The PDK used here is ASAP7 with modified .lib files: the timing, capacitance and power values were changed, while the .lef, .gds and wire RC files are unchanged. All results below are for the modified .lib, and differ from what the original PDK gives.

--- src/rtl/palette_writer_if.sv ---
// ---------------------------------------------------------------------------
// palette_writer_if
//   Bundles the load-control, byte-stream and RAM-write signals of the
//   palette writer so the writer and its host attach with a single port.
//
//   Parameters
//     ADDR_SIZE  width of the address and count fields
//     WORD_SIZE  width of one RAM word
//
//   Signals (direction as seen by the writer)
//     start_i       in   begin-load pulse
//     start_addr_i  in   first word address
//     count_i       in   number of words to load
//     byte_i        in   stream byte
//     byte_valid_i  in   stream byte valid
//     byte_ready_o  out  writer accepts a byte this cycle
//     wr_en_o       out  RAM write strobe
//     wr_addr_o     out  RAM write address
//     wr_data_o     out  RAM write data
//     busy_o        out  load in progress
//     done_o        out  end-of-load pulse
//     error_o       out  checksum mismatch, valid with done_o
//
//   Modports
//     master  host / byte source side
//     slave   palette writer side
// ---------------------------------------------------------------------------
interface palette_writer_if #(
    parameter int ADDR_SIZE = 16,
    parameter int WORD_SIZE = 20
);
    logic                 start_i;
    logic [ADDR_SIZE-1:0] start_addr_i;
    logic [ADDR_SIZE-1:0] count_i;
    logic [7:0]           byte_i;
    logic                 byte_valid_i;
    logic                 byte_ready_o;
    logic                 wr_en_o;
    logic [ADDR_SIZE-1:0] wr_addr_o;
    logic [WORD_SIZE-1:0] wr_data_o;
    logic                 busy_o;
    logic                 done_o;
    logic                 error_o;

    modport master (
        output start_i, start_addr_i, count_i, byte_i, byte_valid_i,
        input  byte_ready_o, wr_en_o, wr_addr_o, wr_data_o, busy_o, done_o, error_o
    );

    modport slave (
        input  start_i, start_addr_i, count_i, byte_i, byte_valid_i,
        output byte_ready_o, wr_en_o, wr_addr_o, wr_data_o, busy_o, done_o, error_o
    );
endinterface

--- src/rtl/palette_writer.sv ---
// ---------------------------------------------------------------------------
// palette_writer
//   Loads WORD_SIZE-bit words into a palette RAM from a byte stream. Bytes
//   are packed little-endian (byte k -> bits [8k+7:8k], surplus top bits
//   dropped) and each finished word is written in a single cycle at an
//   auto-incrementing address that wraps at MEM_SIZE-1.
//
//   Ports
//     clk    system clock, all state on rising edge
//     reset  asynchronous, active-high reset
//     bus    palette_writer_if.slave (load control, byte stream, RAM write)
//
//   Parameters
//     MEM_SIZE   words in the target memory
//     WORD_SIZE  bits per memory word
//     ADDR_SIZE  width of address and count fields
//
//   Optional feature (macro PALETTE_WRITER_CHECKSUM_EN)
//     When defined, a modulo-256 sum of every payload byte is kept and one
//     extra checksum byte is taken after the last word; error_o reports a
//     mismatch together with done_o. When undefined error_o is always 0.
// ---------------------------------------------------------------------------
module palette_writer #(
    parameter int MEM_SIZE  = 4096,
    parameter int WORD_SIZE = 20,
    parameter int ADDR_SIZE = 16
) (
    input  logic             clk,
    input  logic             reset,
    palette_writer_if.slave  bus
);
    localparam int BPW  = (WORD_SIZE + 7) / 8;
    localparam int IDXW = (BPW > 1) ? $clog2(BPW) : 1;
    localparam logic [IDXW-1:0]      LAST_IDX = IDXW'(BPW - 1);
    localparam logic [ADDR_SIZE-1:0] LAST_ADDR = ADDR_SIZE'(MEM_SIZE - 1);

`ifdef PALETTE_WRITER_CHECKSUM_EN
    typedef enum logic [2:0] {ST_IDLE, ST_COLLECT, ST_WRITE, ST_CHECK, ST_DONE} state_t;
`else
    typedef enum logic [2:0] {ST_IDLE, ST_COLLECT, ST_WRITE, ST_DONE} state_t;
`endif

    state_t               state;
    state_t               state_next;
    state_t               end_state;
    logic                 byte_ready;
    logic [ADDR_SIZE-1:0] addr;
    logic [ADDR_SIZE-1:0] remaining;
    logic [IDXW-1:0]      byte_idx;
    logic [BPW*8-1:0]     assembly;
    logic [BPW*8-1:0]     assembly_next;
    logic [ADDR_SIZE-1:0] wr_addr;
    logic [WORD_SIZE-1:0] wr_data;
`ifdef PALETTE_WRITER_CHECKSUM_EN
    logic [7:0]           sum;
    logic                 chk_err;
`endif

    // State register.
    always_ff @(posedge clk or posedge reset) begin
        if (reset) state <= ST_IDLE;
        else       state <= state_next;
    end

    // Next-state logic. After the last word the load ends either in the
    // checksum byte phase or directly in DONE, depending on the build.
    always_comb begin
        state_next = state;
        byte_ready = 1'b0;
`ifdef PALETTE_WRITER_CHECKSUM_EN
        end_state  = ST_CHECK;
`else
        end_state  = ST_DONE;
`endif
        case (state)
            ST_IDLE: begin
                if (bus.start_i)
                    state_next = (bus.count_i == '0) ? end_state : ST_COLLECT;
            end
            ST_COLLECT: begin
                byte_ready = 1'b1;
                if (bus.byte_valid_i && byte_idx == LAST_IDX)
                    state_next = ST_WRITE;
            end
            ST_WRITE: begin
                state_next = (remaining == ADDR_SIZE'(1)) ? end_state : ST_COLLECT;
            end
`ifdef PALETTE_WRITER_CHECKSUM_EN
            ST_CHECK: begin
                byte_ready = 1'b1;
                if (bus.byte_valid_i)
                    state_next = ST_DONE;
            end
`endif
            ST_DONE: state_next = ST_IDLE;
            default: state_next = ST_IDLE;
        endcase
    end

    // Drop the incoming byte into its lane of the word being assembled.
    always_comb begin
        assembly_next = assembly;
        for (int k = 0; k < BPW; k++) begin
            if (byte_idx == IDXW'(k))
                assembly_next[8*k +: 8] = bus.byte_i;
        end
    end

    // Datapath. The write address/data registers are loaded as the last
    // byte of a word arrives, so they are valid throughout WRITE and then
    // simply hold their value until the next word.
    always_ff @(posedge clk or posedge reset) begin
        if (reset) begin
            addr      <= '0;
            remaining <= '0;
            byte_idx  <= '0;
            assembly  <= '0;
            wr_addr   <= '0;
            wr_data   <= '0;
`ifdef PALETTE_WRITER_CHECKSUM_EN
            sum       <= '0;
            chk_err   <= 1'b0;
`endif
        end else begin
            case (state)
                ST_IDLE: begin
                    if (bus.start_i) begin
                        addr      <= bus.start_addr_i % ADDR_SIZE'(MEM_SIZE);
                        remaining <= bus.count_i;
                        byte_idx  <= '0;
`ifdef PALETTE_WRITER_CHECKSUM_EN
                        sum       <= '0;
                        chk_err   <= 1'b0;
`endif
                    end
                end
                ST_COLLECT: begin
                    if (bus.byte_valid_i) begin
                        assembly <= assembly_next;
`ifdef PALETTE_WRITER_CHECKSUM_EN
                        sum      <= sum + bus.byte_i;
`endif
                        if (byte_idx == LAST_IDX) begin
                            byte_idx <= '0;
                            wr_addr  <= addr;
                            wr_data  <= assembly_next[WORD_SIZE-1:0];
                        end else begin
                            byte_idx <= byte_idx + 1'b1;
                        end
                    end
                end
                ST_WRITE: begin
                    addr      <= (addr == LAST_ADDR) ? '0 : addr + 1'b1;
                    remaining <= remaining - 1'b1;
                end
`ifdef PALETTE_WRITER_CHECKSUM_EN
                ST_CHECK: begin
                    if (bus.byte_valid_i)
                        chk_err <= (bus.byte_i != sum);
                end
`endif
                default: ;
            endcase
        end
    end

    assign bus.byte_ready_o = byte_ready;
    assign bus.wr_en_o      = (state == ST_WRITE);
    assign bus.wr_addr_o    = wr_addr;
    assign bus.wr_data_o    = wr_data;
    assign bus.busy_o       = (state != ST_IDLE);
    assign bus.done_o       = (state == ST_DONE);
`ifdef PALETTE_WRITER_CHECKSUM_EN
    assign bus.error_o      = (state == ST_DONE) && chk_err;
`else
    assign bus.error_o      = 1'b0;
`endif
endmodule

--- src/flat_wrapper.sv ---
// flat-port wrapper written by rule: the top's interface ports become plain ports
module palette_writer_flat 
#(
    parameter int MEM_SIZE  = 4096,
    parameter int WORD_SIZE = 20,
    parameter int ADDR_SIZE = 16
)
  (clk, reset, bus_start_i, bus_start_addr_i, bus_count_i, bus_byte_i, bus_byte_valid_i, bus_byte_ready_o, bus_wr_en_o, bus_wr_addr_o, bus_wr_data_o, bus_busy_o, bus_done_o, bus_error_o);
  palette_writer_if #(.ADDR_SIZE(ADDR_SIZE), .WORD_SIZE(WORD_SIZE)) bus_i ();
  input  logic clk;
  input  logic reset;
  input wire logic [$bits(bus_i.start_i)-1:0] bus_start_i;
  input wire logic [$bits(bus_i.start_addr_i)-1:0] bus_start_addr_i;
  input wire logic [$bits(bus_i.count_i)-1:0] bus_count_i;
  input wire logic [$bits(bus_i.byte_i)-1:0] bus_byte_i;
  input wire logic [$bits(bus_i.byte_valid_i)-1:0] bus_byte_valid_i;
  output wire logic [$bits(bus_i.byte_ready_o)-1:0] bus_byte_ready_o;
  output wire logic [$bits(bus_i.wr_en_o)-1:0] bus_wr_en_o;
  output wire logic [$bits(bus_i.wr_addr_o)-1:0] bus_wr_addr_o;
  output wire logic [$bits(bus_i.wr_data_o)-1:0] bus_wr_data_o;
  output wire logic [$bits(bus_i.busy_o)-1:0] bus_busy_o;
  output wire logic [$bits(bus_i.done_o)-1:0] bus_done_o;
  output wire logic [$bits(bus_i.error_o)-1:0] bus_error_o;
  assign bus_i.start_i = bus_start_i;
  assign bus_i.start_addr_i = bus_start_addr_i;
  assign bus_i.count_i = bus_count_i;
  assign bus_i.byte_i = bus_byte_i;
  assign bus_i.byte_valid_i = bus_byte_valid_i;
  assign bus_byte_ready_o = bus_i.byte_ready_o;
  assign bus_wr_en_o = bus_i.wr_en_o;
  assign bus_wr_addr_o = bus_i.wr_addr_o;
  assign bus_wr_data_o = bus_i.wr_data_o;
  assign bus_busy_o = bus_i.busy_o;
  assign bus_done_o = bus_i.done_o;
  assign bus_error_o = bus_i.error_o;
  palette_writer #(.MEM_SIZE(MEM_SIZE), .WORD_SIZE(WORD_SIZE), .ADDR_SIZE(ADDR_SIZE)) u_core (.clk(clk), .reset(reset), .bus(bus_i));
endmodule
--- config.mk ---
export PLATFORM = asap7
export DESIGN_NAME = palette_writer_flat
export DESIGN_NICKNAME = d
export VERILOG_FILES = /design/src/rtl/palette_writer_if.sv /design/src/rtl/palette_writer.sv /design/src/flat_wrapper.sv
export SDC_FILE = /design/constraint.sdc
export NUM_CORES = 1
export LEC_CHECK = 0
export ABC_AREA = 1
export BUFFER_PORTS_ARGS = -buffer_cell BUFx2_ASAP7_75t_R
export CAP_MARGIN = 20
export CORE_AREA = 1 1 13.5 13.7
export CORNER = TC
export CTS_BUF_LIST = BUFx4_ASAP7_75t_R
export CTS_CLUSTER_DIAMETER = 10
export CTS_CLUSTER_SIZE = 8
export DETAILED_ROUTE_END_ITERATION = 8
export DIE_AREA = 0 0 14.5 14.7
export PLACE_DENSITY = 0.79
export SLEW_MARGIN = 15
export SYNTH_ARGS = -nofsm -noshare
export SYNTH_HDL_FRONTEND = slang
export SYNTH_SLANG_ARGS = --single-unit
export TC_NLDM_LIB_FILES = /design/modified/asap7sc7p5t_AO_RVT_TT_nldm_211120.lib /design/modified/asap7sc7p5t_INVBUF_RVT_TT_nldm_220122.lib /design/modified/asap7sc7p5t_OA_RVT_TT_nldm_211120.lib /design/modified/asap7sc7p5t_SIMPLE_RVT_TT_nldm_211120.lib /design/modified/asap7sc7p5t_SEQ_RVT_TT_nldm_220123.lib
--- constraint.sdc ---
# times in ps, capacitances in fF
create_clock -name clk -period 200 [get_ports clk]
set_clock_uncertainty 20 [all_clocks]
set_input_delay 20 -clock clk [delete_from_list [all_inputs] [get_ports clk]]
set_output_delay 20 -clock clk [all_outputs]
set_load 3 [all_outputs]
--- asap7_excerpts/config.mk ---
# From asap7/config.mk (excerpt)
# The design's config.mk overrides what is set with ?=.
export DONT_USE_CELLS          = *x1p*_ASAP7* *xp*_ASAP7*
export DONT_USE_CELLS          += SDF* ICG*
export MIN_ROUTING_LAYER       ?= M2
export MIN_CLK_ROUTING_LAYER   ?= M4
export MAX_ROUTING_LAYER       ?= M7
--- asap7_excerpts/tech.lef ---
# From asap7/lef/asap7_tech_1x_201209.lef (excerpt)
LAYER M1
  TYPE ROUTING ;
  DIRECTION VERTICAL ;
  PITCH 0.036 ;
  WIDTH 0.018 ;
END M1
LAYER M2
  TYPE ROUTING ;
  DIRECTION HORIZONTAL ;
  WIDTH 0.018 ;
  PITCH 0.045 0.036 ;
END M2
LAYER M3
  TYPE ROUTING ;
  DIRECTION VERTICAL ;
  PITCH 0.036 ;
  WIDTH 0.018 ;
END M3
LAYER M4
  TYPE ROUTING ;
  DIRECTION HORIZONTAL ;
  PITCH 0.048 ;
  WIDTH 0.024 ;
END M4
LAYER M5
  TYPE ROUTING ;
  DIRECTION VERTICAL ;
  PITCH 0.048 ;
  WIDTH 0.024 ;
END M5
LAYER M6
  TYPE ROUTING ;
  DIRECTION HORIZONTAL ;
  PITCH 0.064 ;
  WIDTH 0.032 ;
END M6
LAYER M7
  TYPE ROUTING ;
  DIRECTION VERTICAL ;
  PITCH 0.064 ;
  WIDTH 0.032 ;
  TYPE ROUTING ;
  DIRECTION VERTICAL ;
END M7
# From asap7/lef/asap7sc7p5t_28_R_1x_220121a.lef (excerpt)
SITE asap7sc7p5t
  CLASS CORE ;
  SIZE 0.054 BY 0.270 ;
END asap7sc7p5t
--- asap7_excerpts/setRC.tcl ---
# From asap7/setRC.tcl (excerpt)
# kohm/um and fF/um, for estimates until the routed wires are extracted.
set_layer_rc -layer M2 -resistance 4.62311E-02 -capacitance 1.84542E-01
set_layer_rc -layer M3 -resistance 3.63251E-02 -capacitance 1.53955E-01
set_layer_rc -layer M4 -resistance 2.03083E-02 -capacitance 1.89434E-01
set_layer_rc -layer M5 -resistance 1.93005E-02 -capacitance 1.71593E-01
set_layer_rc -layer M6 -resistance 1.18619E-02 -capacitance 1.76146E-01
set_layer_rc -layer M7 -resistance 1.25311E-02 -capacitance 1.47030E-01
set_wire_rc -signal -resistance 3.23151E-02 -capacitance 1.73323E-01
set_wire_rc -clock -resistance 5.13971E-02 -capacitance 1.44549E-01
--- asap7_excerpts/modified/cells.lib ---
/* modified .lib: these are not the original PDK's values */
/* Excerpt of the modified library that the flow read. Cells: for some kinds of gate, the type with
   the most instances after synthesis of run 1. It also covers part of the worst setup path after
   layout of run 1. Delay tables are given for some arcs of that path, cut to the rows and columns
   near its slews and loads. Of an arc's conditions, only those that set its delay on the path are
   kept. The other tables are samples, cut to their first index points. Units and nominal
   conditions, the same in each file, are given once. Everything else is left out. */
/* /design/modified/asap7sc7p5t_AO_RVT_TT_nldm_211120.lib (modified) */
library (asap7sc7p5t_AO_RVT_TT_nldm_211120) {
  delay_model : table_lookup;
  capacitive_load_unit (1,ff);
  leakage_power_unit : "1pW";
  time_unit : "1ps";
  voltage_unit : "1V";
  input_threshold_pct_fall : 50;
  input_threshold_pct_rise : 50;
  nom_voltage : 0.7;
  output_threshold_pct_fall : 50;
  output_threshold_pct_rise : 50;
  slew_lower_threshold_pct_fall : 10;
  slew_lower_threshold_pct_rise : 10;
  slew_upper_threshold_pct_fall : 90;
  slew_upper_threshold_pct_rise : 90;
  lu_table_template (delay_template_7x7_x1) {
    variable_1 : input_net_transition;
    variable_2 : total_output_net_capacitance;
  }
  cell (AO21x1_ASAP7_75t_R) {
    area : 0.08748;
    leakage_power () {
      value : 207.479;
    }
    pin (Y) {
      direction : output;
      function : "(A1 * A2) + (B)";
      max_capacitance : 46.08;
    }
    pin (A1) {
      direction : input;
      capacitance : 0.45038;
    }
    pin (A2) {
      direction : input;
      capacitance : 0.461716;
    }
    pin (B) {
      direction : input;
      capacitance : 0.462297;
    }
  }
  cell (AO21x2_ASAP7_75t_R) {
    area : 0.10206;
    pin (Y) {
      direction : output;
      function : "(A1 * A2) + (B)";
      max_capacitance : 92.16;
      timing () {
        related_pin : "B";
        timing_sense : positive_unate;
        timing_type : combinational;
        when : "(!A1 * A2)";
        cell_fall (delay_template_7x7_x1) {
          index_1 ("10, 20");
          index_2 ("1.44, 2.88");
          values ( \
            "19.1732, 21.6809", \
            "21.0164, 23.5413" \
          );
        }
      }
    }
    pin (A1) {
      direction : input;
      capacitance : 0.450635;
    }
    pin (A2) {
      direction : input;
      capacitance : 0.463158;
    }
    pin (B) {
      direction : input;
      capacitance : 0.463681;
    }
  }
}
/* /design/modified/asap7sc7p5t_INVBUF_RVT_TT_nldm_220122.lib (modified) */
library (asap7sc7p5t_INVBUF_RVT_TT_nldm_211120) {
  lu_table_template (delay_template_7x7_x1) {
    variable_1 : input_net_transition;
    variable_2 : total_output_net_capacitance;
  }
  cell (BUFx2_ASAP7_75t_R) {
    area : 0.0729;
    leakage_power () {
      value : 394.271;
    }
    pin (Y) {
      direction : output;
      function : "A";
      max_capacitance : 92.16;
    }
    pin (A) {
      direction : input;
      capacitance : 0.539622;
    }
  }
  cell (BUFx6f_ASAP7_75t_R) {
    area : 0.1458;
    pin (Y) {
      direction : output;
      function : "A";
      max_capacitance : 184.32;
      timing () {
        related_pin : "A";
        timing_sense : positive_unate;
        timing_type : combinational;
        cell_rise (delay_template_7x7_x1) {
          index_1 ("10, 20, 40");
          index_2 ("11.52, 23.04");
          values ( \
            "19.8617, 26.6958", \
            "22.6809, 29.5088", \
            "27.0713, 33.9334" \
          );
        }
      }
    }
    pin (A) {
      direction : input;
      capacitance : 1.2149;
    }
  }
  cell (INVx1_ASAP7_75t_R) {
    area : 0.04374;
    leakage_power () {
      value : 114.084;
    }
    pin (Y) {
      direction : output;
      function : "!A";
      max_capacitance : 46.08;
    }
    pin (A) {
      direction : input;
      capacitance : 0.43395;
    }
  }
  cell (INVx6_ASAP7_75t_R) {
    area : 0.11664;
    pin (Y) {
      direction : output;
      function : "!A";
      max_capacitance : 368.64;
      timing () {
        related_pin : "A";
        timing_sense : negative_unate;
        timing_type : combinational;
        cell_fall (delay_template_7x7_x1) {
          index_1 ("5, 10, 20");
          index_2 ("5.76, 11.52");
          values ( \
            "5.61481, 8.33517", \
            "7.10785, 9.74249", \
            "9.24437, 12.69" \
          );
        }
      }
    }
    pin (A) {
      direction : input;
      capacitance : 2.43771;
    }
  }
}
/* /design/modified/asap7sc7p5t_OA_RVT_TT_nldm_211120.lib (modified) */
library (asap7sc7p5t_OA_RVT_TT_nldm_211120) {
  lu_table_template (delay_template_7x7_x1) {
    variable_1 : input_net_transition;
    variable_2 : total_output_net_capacitance;
  }
  cell (OAI21x1_ASAP7_75t_R) {
    area : 0.11664;
    leakage_power () {
      value : 197.52;
    }
    pin (Y) {
      direction : output;
      function : "(!A1 * !A2) + (!B)";
      max_capacitance : 46.08;
      timing () {
        related_pin : "A1";
        timing_sense : negative_unate;
        timing_type : combinational;
        cell_rise (delay_template_7x7_x1) {
          index_1 ("5, 10, 20");
          index_2 ("0.72, 1.44");
          values ( \
            "8.26528, 10.5451", \
            "9.47888, 11.7816", \
            "11.9962, 14.4184" \
          );
        }
      }
    }
    pin (A1) {
      direction : input;
      capacitance : 1.10128;
    }
    pin (A2) {
      direction : input;
      capacitance : 0.942972;
    }
    pin (B) {
      direction : input;
      capacitance : 1.23818;
    }
  }
}
/* /design/modified/asap7sc7p5t_SIMPLE_RVT_TT_nldm_211120.lib (modified) */
library (asap7sc7p5t_SIMPLE_RVT_TT_nldm_211120) {
  lu_table_template (delay_template_7x7_x1) {
    variable_1 : input_net_transition;
    variable_2 : total_output_net_capacitance;
  }
  power_lut_template (power_template_7x7_x1) {
    variable_1 : input_transition_time;
    variable_2 : total_output_net_capacitance;
  }
  cell (AND2x2_ASAP7_75t_R) {
    area : 0.08748;
    leakage_power () {
      value : 304.066;
    }
    pin (Y) {
      direction : output;
      function : "(A * B)";
      max_capacitance : 92.16;
      timing () {
        related_pin : "A";
        timing_sense : positive_unate;
        timing_type : combinational;
        cell_rise (delay_template_7x7_x1) {
          index_1 ("5, 10");
          index_2 ("1.44, 2.88, 5.76");
          values ( \
            "15.6973, 18.5918, 23.6209", \
            "16.6758, 19.5616, 24.61" \
          );
        }
      }
    }
    pin (A) {
      direction : input;
      capacitance : 0.454326;
    }
    pin (B) {
      direction : input;
      capacitance : 0.494743;
    }
  }
  cell (NAND2x1_ASAP7_75t_R) {
    area : 0.08748;
    leakage_power () {
      value : 216.228;
    }
    pin (Y) {
      direction : output;
      function : "(!A) + (!B)";
      max_capacitance : 46.08;
      internal_power () {
        related_pin : "B";
        rise_power (power_template_7x7_x1) {
          index_1 ("5, 10, 20");
          index_2 ("0.72, 1.44");
          values ( \
            "0.186139, 0.193544", \
            "0.178816, 0.184618", \
            "0.171572, 0.175986" \
          );
        }
      }
    }
    pin (A) {
      direction : input;
      capacitance : 0.92087;
    }
    pin (B) {
      direction : input;
      capacitance : 0.921008;
    }
  }
  cell (NAND2x2_ASAP7_75t_R) {
    area : 0.1458;
    pin (Y) {
      direction : output;
      function : "(!A) + (!B)";
      max_capacitance : 92.16;
      timing () {
        related_pin : "A";
        timing_sense : negative_unate;
        timing_type : combinational;
        cell_rise (delay_template_7x7_x1) {
          index_1 ("10, 20");
          index_2 ("2.88, 5.76, 11.52");
          values ( \
            "7.94799, 11.0717, 17.1581", \
            "9.9057, 13.004, 19.1052" \
          );
        }
      }
    }
    pin (A) {
      direction : input;
      capacitance : 1.78751;
    }
    pin (B) {
      direction : input;
      capacitance : 1.89675;
    }
  }
  cell (NOR2x1_ASAP7_75t_R) {
    area : 0.08748;
    leakage_power () {
      value : 114.888;
    }
    pin (Y) {
      direction : output;
      function : "(!A * !B)";
      max_capacitance : 46.08;
      timing () {
        related_pin : "A";
        timing_sense : negative_unate;
        timing_type : combinational;
        cell_fall (delay_template_7x7_x1) {
          index_1 ("20, 40, 80");
          index_2 ("0.72, 1.44, 2.88");
          values ( \
            "11.7485, 14.127, 18.3156", \
            "15.5739, 18.9113, 24.1359", \
            "21.0583, 25.2913, 32.5066" \
          );
        }
      }
      internal_power () {
        related_pin : "B";
        rise_power (power_template_7x7_x1) {
          index_1 ("5, 10");
          index_2 ("0.72, 1.44, 2.88");
          values ( \
            "0.36493, 0.372082, 0.377221", \
            "0.35336, 0.364365, 0.367418" \
          );
        }
      }
    }
    pin (A) {
      direction : input;
      capacitance : 0.791074;
    }
    pin (B) {
      direction : input;
      capacitance : 0.803572;
    }
  }
  cell (OR2x2_ASAP7_75t_R) {
    area : 0.08748;
    leakage_power () {
      value : 199.747;
    }
    pin (Y) {
      direction : output;
      function : "(A) + (B)";
      max_capacitance : 92.16;
      timing () {
        related_pin : "A";
        timing_sense : positive_unate;
        timing_type : combinational;
        cell_rise (delay_template_7x7_x1) {
          index_1 ("5, 10, 20");
          index_2 ("1.44, 2.88");
          values ( \
            "11.0272, 13.0379", \
            "12.0786, 14.0988", \
            "14.0855, 16.0797" \
          );
        }
      }
    }
    pin (A) {
      direction : input;
      capacitance : 0.430709;
    }
    pin (B) {
      direction : input;
      capacitance : 0.442649;
    }
  }
  cell (TIEHIx1_ASAP7_75t_R) {
    area : 0.04374;
    leakage_power () {
      value : 1.20126;
    }
    pin (H) {
      direction : output;
      function : "1";
    }
  }
}
/* /design/modified/asap7sc7p5t_SEQ_RVT_TT_nldm_220123.lib (modified) */
library (asap7sc7p5t_SEQ_RVT_TT_nldm_220123) {
  lu_table_template (delay_template_7x7) {
    variable_1 : input_net_transition;
    variable_2 : total_output_net_capacitance;
  }
  power_lut_template (passive_power_template_7x1) {
    variable_1 : input_transition_time;
  }
  cell (DFFASRHQNx1_ASAP7_75t_R) {
    area : 0.37908;
    leakage_power () {
      value : 680.99;
    }
    pin (QN) {
      direction : output;
      function : "IQN";
      max_capacitance : 46.08;
      timing () {
        related_pin : "CLK";
        timing_sense : non_unate;
        timing_type : rising_edge;
        cell_fall (delay_template_7x7) {
          index_1 ("10, 20, 40");
          index_2 ("2.88, 5.76, 11.52");
          values ( \
            "37.2305, 44.4822, 56.1568", \
            "39.0453, 46.2984, 57.9739", \
            "42.1059, 49.3611, 61.0448" \
          );
        }
      }
    }
    pin (CLK) {
      direction : input;
      capacitance : 0.36569;
      internal_power () {
        when : "(!D * !RESETN * !SETN * !QN)";
        rise_power (passive_power_template_7x1) {
          index_1 ("5, 10, 20");
          values ( \
            "0.229632, 0.227133, 0.222936" \
          );
        }
      }
    }
    pin (D) {
      direction : input;
      capacitance : 0.443726;
    }
    pin (RESETN) {
      direction : input;
      capacitance : 0.584434;
    }
    pin (SETN) {
      direction : input;
      capacitance : 0.852766;
    }
    ff (IQN,IQNN) {
      clear : "!SETN";
      clocked_on : "CLK";
      next_state : "!D";
      preset : "!RESETN";
    }
  }
}
The following results are with the modified .lib, not the original.
# ---- Use of the excerpt's cells after synthesis of run 1
# lib_cell count area_um2
set synth_cell_usage {}
lappend synth_cell_usage {INVx1 132 5.774}
lappend synth_cell_usage {NAND2x1 117 10.235}
lappend synth_cell_usage {DFFASRHQNx1 88 33.359}
lappend synth_cell_usage {NOR2x1 72 6.299}
lappend synth_cell_usage {OAI21x1 36 4.199}
lappend synth_cell_usage {AO21x1 29 2.537}
lappend synth_cell_usage {AO21x2 24 2.449}
lappend synth_cell_usage {OR2x2 13 1.137}
lappend synth_cell_usage {AND2x2 10 0.875}
lappend synth_cell_usage {BUFx2 9 0.656}
lappend synth_cell_usage {BUFx6f 8 1.166}
lappend synth_cell_usage {NAND2x2 3 0.437}
lappend synth_cell_usage {INVx6 1 0.117}
lappend synth_cell_usage {TIEHIx1 1 0.044}
lappend synth_cell_usage {{types not in the excerpt (19)} 101 12.962}
lappend synth_cell_usage {total 644 82.246}

# ---- Worst setup path after layout of run 1, arc by arc
# Extracted parasitics: loads include the wires, and delays are computed at the effective capacitance, not at the whole load.
dict set report layout_path_start {
  path_kind {reg2reg}
  launch_clk_at_ps 53.9
}
# lib_cell arc edge_in_out input_wire_delay_ps input_slew_ps fanout output_load_fF arc_delay_ps
set layout_arcs {}
lappend layout_arcs {DFFASRHQNx1 {CLK -> QN} {rise -> fall} 0.0 20.4 3 4.04 41.7}
lappend layout_arcs {BUFx6f {A -> Y} {fall -> fall} 0.7 26.1 4 5.29 21.3}
lappend layout_arcs {NAND2x2 {A -> Y} {fall -> rise} 0.5 10.0 4 3.70 8.8}
lappend layout_arcs {INVx5 {A -> Y} {rise -> fall} 0.2 12.3 3 4.50 7.1}
lappend layout_arcs {NAND2x2 {B -> Y} {fall -> rise} 0.3 8.4 2 3.14 7.0}
lappend layout_arcs {INVx6 {A -> Y} {rise -> fall} 0.2 11.0 9 7.19 7.7}
lappend layout_arcs {NAND2x2 {B -> Y} {fall -> rise} 0.6 9.8 11 11.34 15.0}
lappend layout_arcs {BUFx6f {A -> Y} {rise -> rise} 2.1 32.8 16 13.37 24.9}
lappend layout_arcs {NOR2x1 {A -> Y} {rise -> fall} 3.4 24.9 1 0.55 12.1}
lappend layout_arcs {AO21x2 {B -> Y} {fall -> fall} 0.0 11.1 1 0.67 18.0}
dict set report layout_path_end {
  arrival_time_ps 225.4
  t_required_ps 231.2
  path_slack_ps 5.7
}

The following results are with the modified .lib, not the original.
==> impl_metrics.csv, run 1 <==
group,metric,value,unit
outcome,status,"complete, no violations",
min_path,hold_end,"u_core.remaining[10]",
die,dieHeight,14.7,µm
setup_path,worst_r2r_path_depth,9,
clock_tree,cts_root_buffer,"BUFx4",
clock_tree,cts_sinks,88,
synthesis,yosysWarnings,1,
synthesis,ys_seq_elements,88,
finish,num_antenna_cells,0,
synthesis,synthFlopType,"DFFASRHQNx1",
pwr,p_leak,155,nW
setup_path,crit_required,231,ps
sta,finalSetupTns,0,ps
synthesis,synthCells,644,
placed_design,placement.io_buffers,79,
clock_tree,numCtsBuffers,9,
sta,rsz0062_at_grt,"yes",
sta,finalWorstSetupSlack,5.74,ps
route,route.m4.wl,146,µm
synthesis,synth_commonest_cells,"INVx1, NAND2x1, DFFASRHQNx1, NOR2x1, OAI21x1",
clock_tree,cts_tree,"built",
route,dr_wl_m3,800,µm
synthesis,synthArstFlopShare,1.00,
sta,period_needed,194,ps
placed_design,place_ws,12.5,ps
clock_tree,htree_levels,3,
global_route,grt_use_total,0.0946,
min_path,holdCritPathClass,"in2reg",
route,drt-m2-wl,598,µm
global_route,grt_pass1_wl,2.64,mm
die,rows,46,
synthesis,ys_types,33,
synthesis,synth_comb_area_leader,"simple AND/OR/NAND/NOR gates",
sta,worstMarginPinSlew,139,ps
route,drtIter0Drc,99,
synthesis,synthTopCellsByArea,"DFFASRHQNx1, NAND2x1, NOR2x1",
die,io_pins,85,
setup_path,worst_setup_path_end_kind,"flip-flop",
placed_design,place.gp.congestion,0.583,
sta,fmax,5150,MHz
route,vias,6047,
setup_path,setup.worst_path.start_class,"flip-flop",
clock_tree,cts_buffer_depth,2,
finish,fin_nets,948,
setup_path,r2r_end,"u_core.bus.wr_data_o[9]",
clock_tree,clkLatencyLatePin,55,ps
die,die_area,213,µm²
setup_path,crit_fanout,16,
global_route,overflow,0,
finish,area_delta_synth_final,24.1,%
clock_tree,cts.clk_slew.worst_paths,21,ps
synthesis,syn_avg_cell_area,0.128,µm²
synthesis,yosysTopAreaCell,"DFFASRHQNx1",
global_route,grt_max_degree,89,
sta,setup_viol,0,
sta,slew_violations,0,
sta,timing.final.hold_violations,0,
finish,drive_gt1_frac,0.300,
synthesis,synth_top_area_frac,0.406,
route,routed.top_layer,"M5",
synthesis,synth.cell_area,82.2,µm²
route,wl,1.60,mm
setup_path,cpMostUsedCell,"NAND2x2",
placed_design,dpl.hpwl,1.14,mm
setup_path,critPathMaxStageDelay,42,ps
pwr,pwr_density_cell,27000,nW/µm²
synthesis,synth_simple_gate_area_share,0.301,
synthesis,yosys.area_share.adder,0,
sta,finalCritPeriodShare,0.971,
synthesis,seq_area_frac_synth,0.406,
synthesis,synth_compound_gate_area_share,0.176,
synthesis,synth-xor-area-share,0,
synthesis,yosysMostFrequentCell,"INVx1",
setup_path,rr_startpoint,"u_core.state[1]",
die,die_w,14.5,µm
route,first_pass_iters,4,
pwr,ir_drop,6780,µV
die,core_area,155,µm²
global_route,grt_pass1_vias,5717,
route,viasPerCell,6.04,
route,post_drt_wl_per_cell,1.60,µm
setup_path,cp.arrival,225,ps
setup_path,critPathKind,"reg2reg",
min_path,hp-start,"bus_count_i[10]",
route,post-route-drc-count,0,
setup_path,r2r_slack,6,ps
min_path,worstHoldPathCells,6,
sta,slew_headroom,0.567,
setup_path,worstPathCellList,"BUFx6f, NAND2x2, INVx5, NAND2x2, INVx6, NAND2x2, BUFx6f, NOR2x1, AO21x2",
route,detail-route-antenna-nets,0,
die,initial_core_util,0.531,
flow_run,cap_violations,0,
setup_path,cpMaxStageDelayCell,"DFFASRHQNx1",
-- state kept, by name (all words and copies together) (netlist names) --
signal and count:
u_core.addr 16, u_core.assembly 16, u_core.bus.wr_addr_o 16, u_core.bus.wr_data_o 20, u_core.byte_idx 2, u_core.remaining 16, u_core.state 2
-- area by class of cell --
cell class	count	area, µm²
clock inverters	7	1.02
clock buffers	9	0.919
well taps	92	2.68
tie cells	89	3.89
fillers	773	52.9
repair buffers	189	14.6
inverters	138	6.30
flip-flops and latches	88	33.4
multi-input cells	389	39.3
-- critical path, delay by kind of cell (launching register included) --
kind / cells / cell delay [ps]
AO/OA/AOI/OAI: 1 / 18
AND/OR/NAND/NOR: 4 / 43
flip-flops: 1 / 42
buffers and inverters: 4 / 61
-- logic make-up (layout without fill, tap and decap cells) --
group / count (synthesis) / count (layout)
other: 2 / 89
buffers and inverters: 165 / 343
DFF: 88 / 88
and+or+nand+nor: 258 / 258
AOI/OAI and AO/OA: 131 / 131
-- layer usage --
metal / up-vias / global-route usage
M5: 0 / 0.0297
M3: 334 / 0.197
M6: 0 / 0
M2: 3275 / 0.214
M7: - / 0
M4: 50 / 0.0205
M1: 2388 / -
-- timing repair --
action                                  4_1_cts  5_1_grt
hold endpoints to repair                    158       12
resized for setup                             0        1
endpoints found under the setup margin        3        5
setup buffers                                 1        2
hold buffers                                 89        2
-- layout by cell type (no fill, tap or decap), types with 10 or more instances in the layout --
| master | count |
|---|---|
| AOI21x1 | 19 |
| INVx1 | 131 |
| OAI21x1 | 36 |
| NOR2x1 | 72 |
| OR3x1 | 12 |
| NAND3x1 | 25 |
| AND2x2 | 10 |
| AO21x2 | 24 |
| DFFASRHQNx1 | 88 |
| BUFx2 | 169 |
| BUFx3 | 11 |
| AO21x1 | 29 |
| NAND2x1 | 117 |
| TIEHIx1 | 88 |
| OR2x2 | 13 |
-- worst max-delay path by stage --
stage / start / endpoint / slack [ps] / cells after the start
final: u_core.state[1] / u_core.bus.wr_data_o[9] / 6 / 9
after global routing: u_core.state[1] / bus_busy_o / -0.5 / 3
after CTS: u_core.state[0] / bus_wr_en_o / 1 / 4
after detailed placement: u_core.state[1] / u_core.bus.wr_data_o[14] / 13 / 8
after global placement: u_core.state[1] / u_core.bus.wr_data_o[14] / 15 / 8
after floorplan: reset / u_core.addr[0] / 1 / 1
-- power breakdown --
group | total [mW] | switching [mW] | internal, mW
logic | 1.60 | 0.847 | 0.753
clock network | 0.302 | 0.161 | 0.141
registers | 0.854 | 0.162 | 0.692
total | 2.76 | 1.17 | 1.59
-- stage by stage --
| stage | std cells | power, mW | cell area [µm²] | util | hold WS, ps |
|---|---|---|---|---|---|
| 2_1_floorplan | 731 | 2.12 | 86.1 | - | 3.74 |
| 3_3_place_gp | 892 | 2.34 | 93.2 | 0.601 | 9.89 |
| 3_5_place_dp | 892 | 2.37 | 93.2 | 0.601 | 9.92 |
| 4_1_cts | 998 | 2.74 | 102 | 0.657 | 0.0660 |
| 5_1_grt | 1001 | 2.87 | 102 | 0.659 | 0.331 |
| 6_report | 1001 | 2.76 | 102 | 0.659 | 2.48 |
No activity file was read; power rests on OpenSTA's default activity.
==> inputs of run 2 (changes only) <==
Settings changed: ABC_AREA 1 to not set, CORE_AREA 1 1 13.5 13.7 to 1.5 1.5 14.4 12.1, DIE_AREA 0 0 14.5 14.7 to 0 0 15.9 13.6, PLACE_DENSITY 0.79 to 0.78.
The following results are with the modified .lib, not the original.
==> run 2 against run 1 <==
  * The run now ends with negative hold slack, negative setup slack unresolved
  * Core utilization increased by 3.5 points
  * Register-to-register slack got worse by 3 ps
  * Sequential power grew 12%
  * Hold slack got worse by 3.1 ps
  * Routed wire length up 4.9%
  * Die area increased by 1.4%
  * Critical path depth is 5 lower
  * Cell area decreased by 10%
==> impl_metrics.csv, run 2 <==
group,metric,value,unit
finish,drive_gt1_frac,0.370,
setup_path,setup.worst_path.start_class,"flip-flop",
synthesis,ys_types,37,
finish,largest_reg_flops,20,
die,dieHeight,13.6,µm
die,die_w,15.9,µm
route,wl,1.68,mm
finish,fill_cells,660,
global_route,overflow,0,
finish,area_delta_synth_final,32.1,%
setup_path,crit_fanout,9,
synthesis,yosysTopAreaCell,"DFFASRHQNx1",
setup_path,critPathMaxStageDelay,39,ps
sta,finalCritPeriodShare,1.01,
clock_tree,htree_levels,3,
placed_design,place.gp.congestion,0.559,
die,io_pins,85,
sta,period_needed,202,ps
die,rows,38,
synthesis,synthCells,479,
finish,final_common_cell,"BUFx2",
pwr,pwr_density_cell,31700,nW/µm²
global_route,grt_pass1_wl,2.61,mm
die,core_area,132,µm²
finish,stdcell_area,91.5,µm²
clock_tree,cts_sinks,88,
sta,slew_headroom,0.585,
finish,final_cell_mix,"BUFx2, DFFASRHQNx1, TIEHIx1, INVx1, AND3x1",
setup_path,rr_startpoint,"u_core.state[0]",
sta,slew_violations,0,
synthesis,seq_area_frac_synth,0.482,
placed_design,postPlaceCellArea,80.3,µm²
setup_path,cp.arrival,162,ps
synthesis,synthArstFlopShare,1.00,
sta,rsz0062_at_grt,"yes",
route,viasPerCell,6.96,
placed_design,place_ws,9.23,ps
setup_path,critPathKind,"reg2out",
sta,finalWorstSetupSlack,-2.44,ps
clock_tree,cts_buffer_depth,2,
outcome,violations,"negative hold slack, negative setup slack",
route,drtIter0Drc,147,
clock_tree,cts_root_buffer,"BUFx4",
setup_path,crit_required,160,ps
pwr,p_leak,147,nW
global_route,grt_pass1_vias,5274,
clock_tree,numCtsBuffers,9,
die,die_area,216,µm²
setup_path,cpMaxStageDelayCell,"DFFASRHQNx1",
pwr,ir_drop,8480,µV
synthesis,synth_commonest_cells,"DFFASRHQNx1, INVx1, AND3x1, AO21x1, AOI21x1",
flow_run,cap_violations,0,
clock_tree,clkLatencyLatePin,55,ps
placed_design,dp_cells,707,
clock_tree,cts.clk_slew.worst_paths,18,ps
synthesis,synthTopCellsByArea,"DFFASRHQNx1, AND3x1, AOI21x1",
finish,fin_nets,804,
clock_tree,cts_tree,"built",
setup_path,worst_r2r_path_depth,7,
placed_design,placement.io_buffers,79,
setup_path,worstSetupStartpoint,"u_core.state[1]",
route,post-route-drc-count,0,
pwr,total_power,2.90,mW
synthesis,ys_seq_elements,88,
route,detail-route-antenna-nets,0,
sta,worstMarginPinSlew,133,ps
outcome,status,"complete, but fails checks",
sta,setup_viol,1,
finish,final_cells,840,
synthesis,syn_avg_cell_area,0.145,µm²
setup_path,worst_setup_path_end_kind,"output pin",
finish,num_antenna_cells,0,
global_route,grt_max_degree,89,
die,initial_core_util,0.525,
synthesis,yosysWarnings,1,
route,first_pass_iters,4,
sta,fmax,4940,MHz
global_route,grt_use_total,0.0944,
route,post_drt_wl_per_cell,2.00,µm
min_path,holdCritPathClass,"in2async",
setup_path,worstPathCellList,"BUFx6f, BUFx12f, AND2x4, BUFx6f",
sta,timing.hold.ws,-0.662,ps
sta,timing.final.hold_violations,7,
synthesis,yosysMostFrequentCell,"DFFASRHQNx1",
synthesis,synth_top_area_frac,0.482,
placed_design,dpl.hpwl,1.10,mm
route,vias,5849,
setup_path,cpMostUsedCell,"BUFx6f",
synthesis,synth.cell_area,69.2,µm²
synthesis,synthFlopType,"DFFASRHQNx1",
run 2: cell count changes after synthesis, sizes merged, moves of 12 or more:
cell	delta
NAND3	-21
AND4	+12
AO21	-18
AND3	+47
INV	-68
NOR2	-61
OA21	+13
AOI21	+16
OAI21	-25
NAND2	-103
run 2: layer usage:
layer	global-route usage	wire [µm]	vias up
M1	-	-	2144
M2	0.214	555	3108
M3	0.187	806	529
M4	0.0340	249	66
M5	0.0283	64	2
M6	0	1	0
M7	0	0	-
run 2: stage by stage:
stage / util / TNS (ps)
CTS: 0.683 / -0.441
global route: 0.694 / -17.0
finish: 0.694 / -2.44
global placement: 0.609 / 0
detailed placement: 0.609 / 0
floorplan: - / 0
run 2: worst max-delay path, delay by kind of cell (launching register included):
| family | cells | cell delay, ps |
|---|---|---|
| buf+inv | 3 | 50 |
| flops | 1 | 39 |
| simple gates | 1 | 17 |
run 2: report_power, final:
part	switching (mW)	internal [mW]
combinational	0.715	0.953
clock	0.146	0.131
sequential	0.196	0.763
run 2: cell type report:
cell class | instances | area [µm²] | share of cell area
clock buffer | 9 | 0.919 | 0.0100
sequential | 88 | 33.4 | 0.365
clock inverter | 6 | 0.394 | 0.00430
multi-input combinational | 287 | 30.2 | 0.330
inverter | 70 | 3.19 | 0.0349
timing repair buffer | 215 | 17.3 | 0.189
tap | 76 | 2.22 | 0.0242
tie | 89 | 3.89 | 0.0426
run 2: what timing repair did:
item / 4_1_cts / 5_1_grt
gates cloned: 3 / 1
hold buffers: 92 / 3
endpoints found under the hold margin: 139 / 3
pin swaps: 1 / 3
resized for setup: 17 / 13
setup endpoints to repair: 3 / 26
setup buffers: 11 / 9
run 2: worst paths after layout:
path                                                 end  slack (ps)
worst min-delay path             u_core.bus.wr_data_o[3]        -0.7
max in group asynchronous                u_core.state[0]         123
min in group clk                    u_core.remaining[12]           2
worst min register to register  u_core.bus.wr_data_o[10]           9
worst max-delay path                    bus_byte_ready_o          -2
worst max register to register        u_core.assembly[0]           3
run 2: logic make-up after synthesis:
logic type                Yosys count  synth area share
AOI/OAI and AO/OA                 141             0.227
xor gates and xnor gates            1           0.00232
buffers and inverters             102            0.0825
DFF                                88             0.482
other                               2           0.00126
and+or+nand+nor                   145             0.205
==> inputs of run 3 (changes only) <==
Settings changed: CORE_AREA 1.5 1.5 14.4 12.1 to 1.5 1.5 18.6 15.4, DIE_AREA 0 0 15.9 13.6 to 0 0 20.1 16.9, PLACE_DENSITY 0.78 to not set.
The following results are with the modified .lib, not the original.
==> run 3 against run 2 <==
  * The flow finishes with violations (negative setup slack)
  * Worst setup slack better by 2.3 ps
  * Combinational power is 5% lower
  * Clock power is 25% higher
  * Critical path depth stayed put
  * Cell area is 2.4% higher
  * Cell count is 3.6% higher
  * Critical path type unchanged
  * Critical endpoint is now bus_done_o
  * Highest routed layer is now M7
==> impl_metrics.csv, run 3 (synthesis gave the netlist of run 2 again) <==
group,metric,value,unit
outcome,violations,"negative setup slack",
global_route,grt_use_total,0.0611,
clock_tree,clkLatencyLatePin,57,ps
finish,fin_nets,807,
sta,timing.final.hold_violations,0,
global_route,grt_pass1_vias,5339,
clock_tree,cts_root_buffer,"BUFx4",
route,viasPerCell,6.52,
placed_design,dpl.hpwl,1.21,mm
clock_tree,cts.clk_slew.worst_paths,25,ps
finish,fill_cells,1197,
pwr,switchingPower,1.08,mW
global_route,grt_max_degree,36,
setup_path,crit_fanout,4,
die,dieHeight,16.9,µm
finish,drive_gt1_frac,0.375,
finish,area_delta_synth_final,35.2,%
setup_path,cpMostUsedCell,"BUFx6f",
pwr,p_int,1.81,mW
route,first_pass_iters,4,
sta,slew_headroom,0.714,
sta,finalSetupTns,-0.0920,ps
clock_tree,cts_buffer_depth,2,
die,core_area,235,µm²
sta,finalCritPeriodShare,1.00,
setup_path,worstPathCellList,"BUFx6f, BUFx12f, NOR2x2, BUFx6f",
setup_path,worstSetupStartpoint,"u_core.state[1]",
setup_path,worstPathBufferInverterCount,3,
route,routed.top_layer,"M7",
setup_path,critPathKind,"reg2out",
clock_tree,cts_sinks,88,
route,route.m4.wl,150,µm
pwr,p_leak,149,nW
clock_tree,htree_levels,3,
pwr,p_sw_frac,0.373,
pwr,pwr_density_cell,30800,nW/µm²
route,drt-m2-wl,699,µm
die,io_pins,85,
die,die_w,20.1,µm
pwr,pwr-share-clk,0.119,
sta,fmax,5000,MHz
finish,largest_reg_flops,20,
route,detail-route-antenna-nets,0,
min_path,hp-start,"bus_start_i",
die,initial_core_util,0.295,
finish,num_antenna_cells,0,
finish,final_common_cell,"BUFx2",
route,dr_wl_m3,796,µm
setup_path,rr_startpoint,"u_core.state[0]",
clock_tree,numCtsBuffers,9,
pwr,total_power,2.89,mW
sta,slew_violations,0,
clock_tree,cts_tree,"built",
finish,final_cell_mix,"BUFx2, DFFASRHQNx1, TIEHIx1, INVx1, AND3x1",
route,vias,5672,
sta,rsz0062_at_grt,"yes",
route,wl,1.73,mm
setup_path,cpLargestDelayFamily,"buffers and inverters",
sta,period_needed,200,ps
setup_path,worst_setup_path_end_kind,"output pin",
route,post_drt_wl_per_cell,1.99,µm
die,rows,51,
die,die_area,340,µm²
placed_design,place.gp.congestion,0.574,
min_path,holdCritPathClass,"in2reg",
flow_run,cap_violations,0,
route,drtIter0Drc,113,
setup_path,critPathMaxStageDelay,43,ps
global_route,grt_pass1_wl,2.68,mm
pwr,power_frac_seq,0.329,
sta,finalWorstSetupSlack,-0.0920,ps
setup_path,setup.worst_path.start_class,"flip-flop",
sta,setup_viol,1,
placed_design,placement.io_buffers,79,
setup_path,cpMaxStageDelayCell,"DFFASRHQNx1",
pwr,ir_drop,7260,µV
setup_path,cp.arrival,160,ps
sta,worstMarginPinSlew,91.5,ps
global_route,overflow,0,
setup_path,crit_required,160,ps
outcome,status,"complete, but fails checks",
pwr,combPwrFrac,0.552,
route,post-route-drc-count,0,
-- run 3: layout make-up --
class	count	area, µm²	area share
clock buffers	9	0.919	0.00981
clock inverters	7	1.75	0.0187
inverters	70	3.15	0.0336
multi-input cells	288	30.3	0.324
flip-flops and latches	88	33.4	0.356
well taps	102	2.97	0.0318
tie cells	89	3.89	0.0416
repair buffers	217	17.3	0.184
-- run 3: per-stage QoR --
step                      cell area [µm²]  std cells  hold slack [ps]  setup slack [ps]   util
after floorplan                      73.0        566             4.44              1.17      -
after global placement               81.8        741             9.66              17.3  0.348
after detailed placement             81.8        741             10.0              16.9  0.348
after CTS                            92.9        867            0.581             -3.76  0.396
after global routing                 93.6        870            0.851             -6.25  0.398
final                                93.6        870             1.99           -0.0920  0.398
-- run 3: worst reg2reg max path: cells and delay by family, from the launching register on --
family          cells  stage delay (ps)
simple gates        1               24
buf+inv             3               59
flops               1               37
compound gates      3               56
-- run 3: power by group through the flow --
stage          sequential (mW)  clock, mW  combinational, mW
3_3_place_gp             0.959          0               1.39
2_1_floorplan            0.943          0               1.06
5_1_grt                  0.968      0.366               1.67
6_report                 0.950      0.345               1.59
3_5_place_dp             0.961          0               1.39
4_1_cts                  0.947      0.352               1.56
-- run 3: final timing paths --
path / end / slack, ps / depth (start not counted)
max in group asynchronous: u_core.assembly[10] / 82 / 6
worst min register to register: u_core.bus.wr_data_o[6] / 9 / 1
worst max register to register: u_core.remaining[12] / 1 / 7
worst max-delay path: bus_done_o / -0.09 / 4
worst min-delay path: u_core.remaining[6] / 2 / 4
min in group asynchronous: u_core.addr[5] / 14 / 5
-- run 3: routing by layer --
layer | global-route usage | vias up
M7 | 0.00135 | -
M6 | 0 | 2
M5 | 0.0214 | 2
M4 | 0.0174 | 73
M3 | 0.115 | 316
M2 | 0.144 | 3124
M1 | - | 2155
-- run 3: what timing repair did --
| action | in CTS | in global routing |
|---|---|---|
| gates cloned | 1 | 1 |
| hold buffers | 98 | 0 |
| setup endpoints to repair | 4 | 29 |
| pin swaps | 0 | 2 |
| gates resized for setup | 11 | 7 |
| setup buffers | 12 | 2 |
| endpoints found under the hold margin | 77 | 0 |
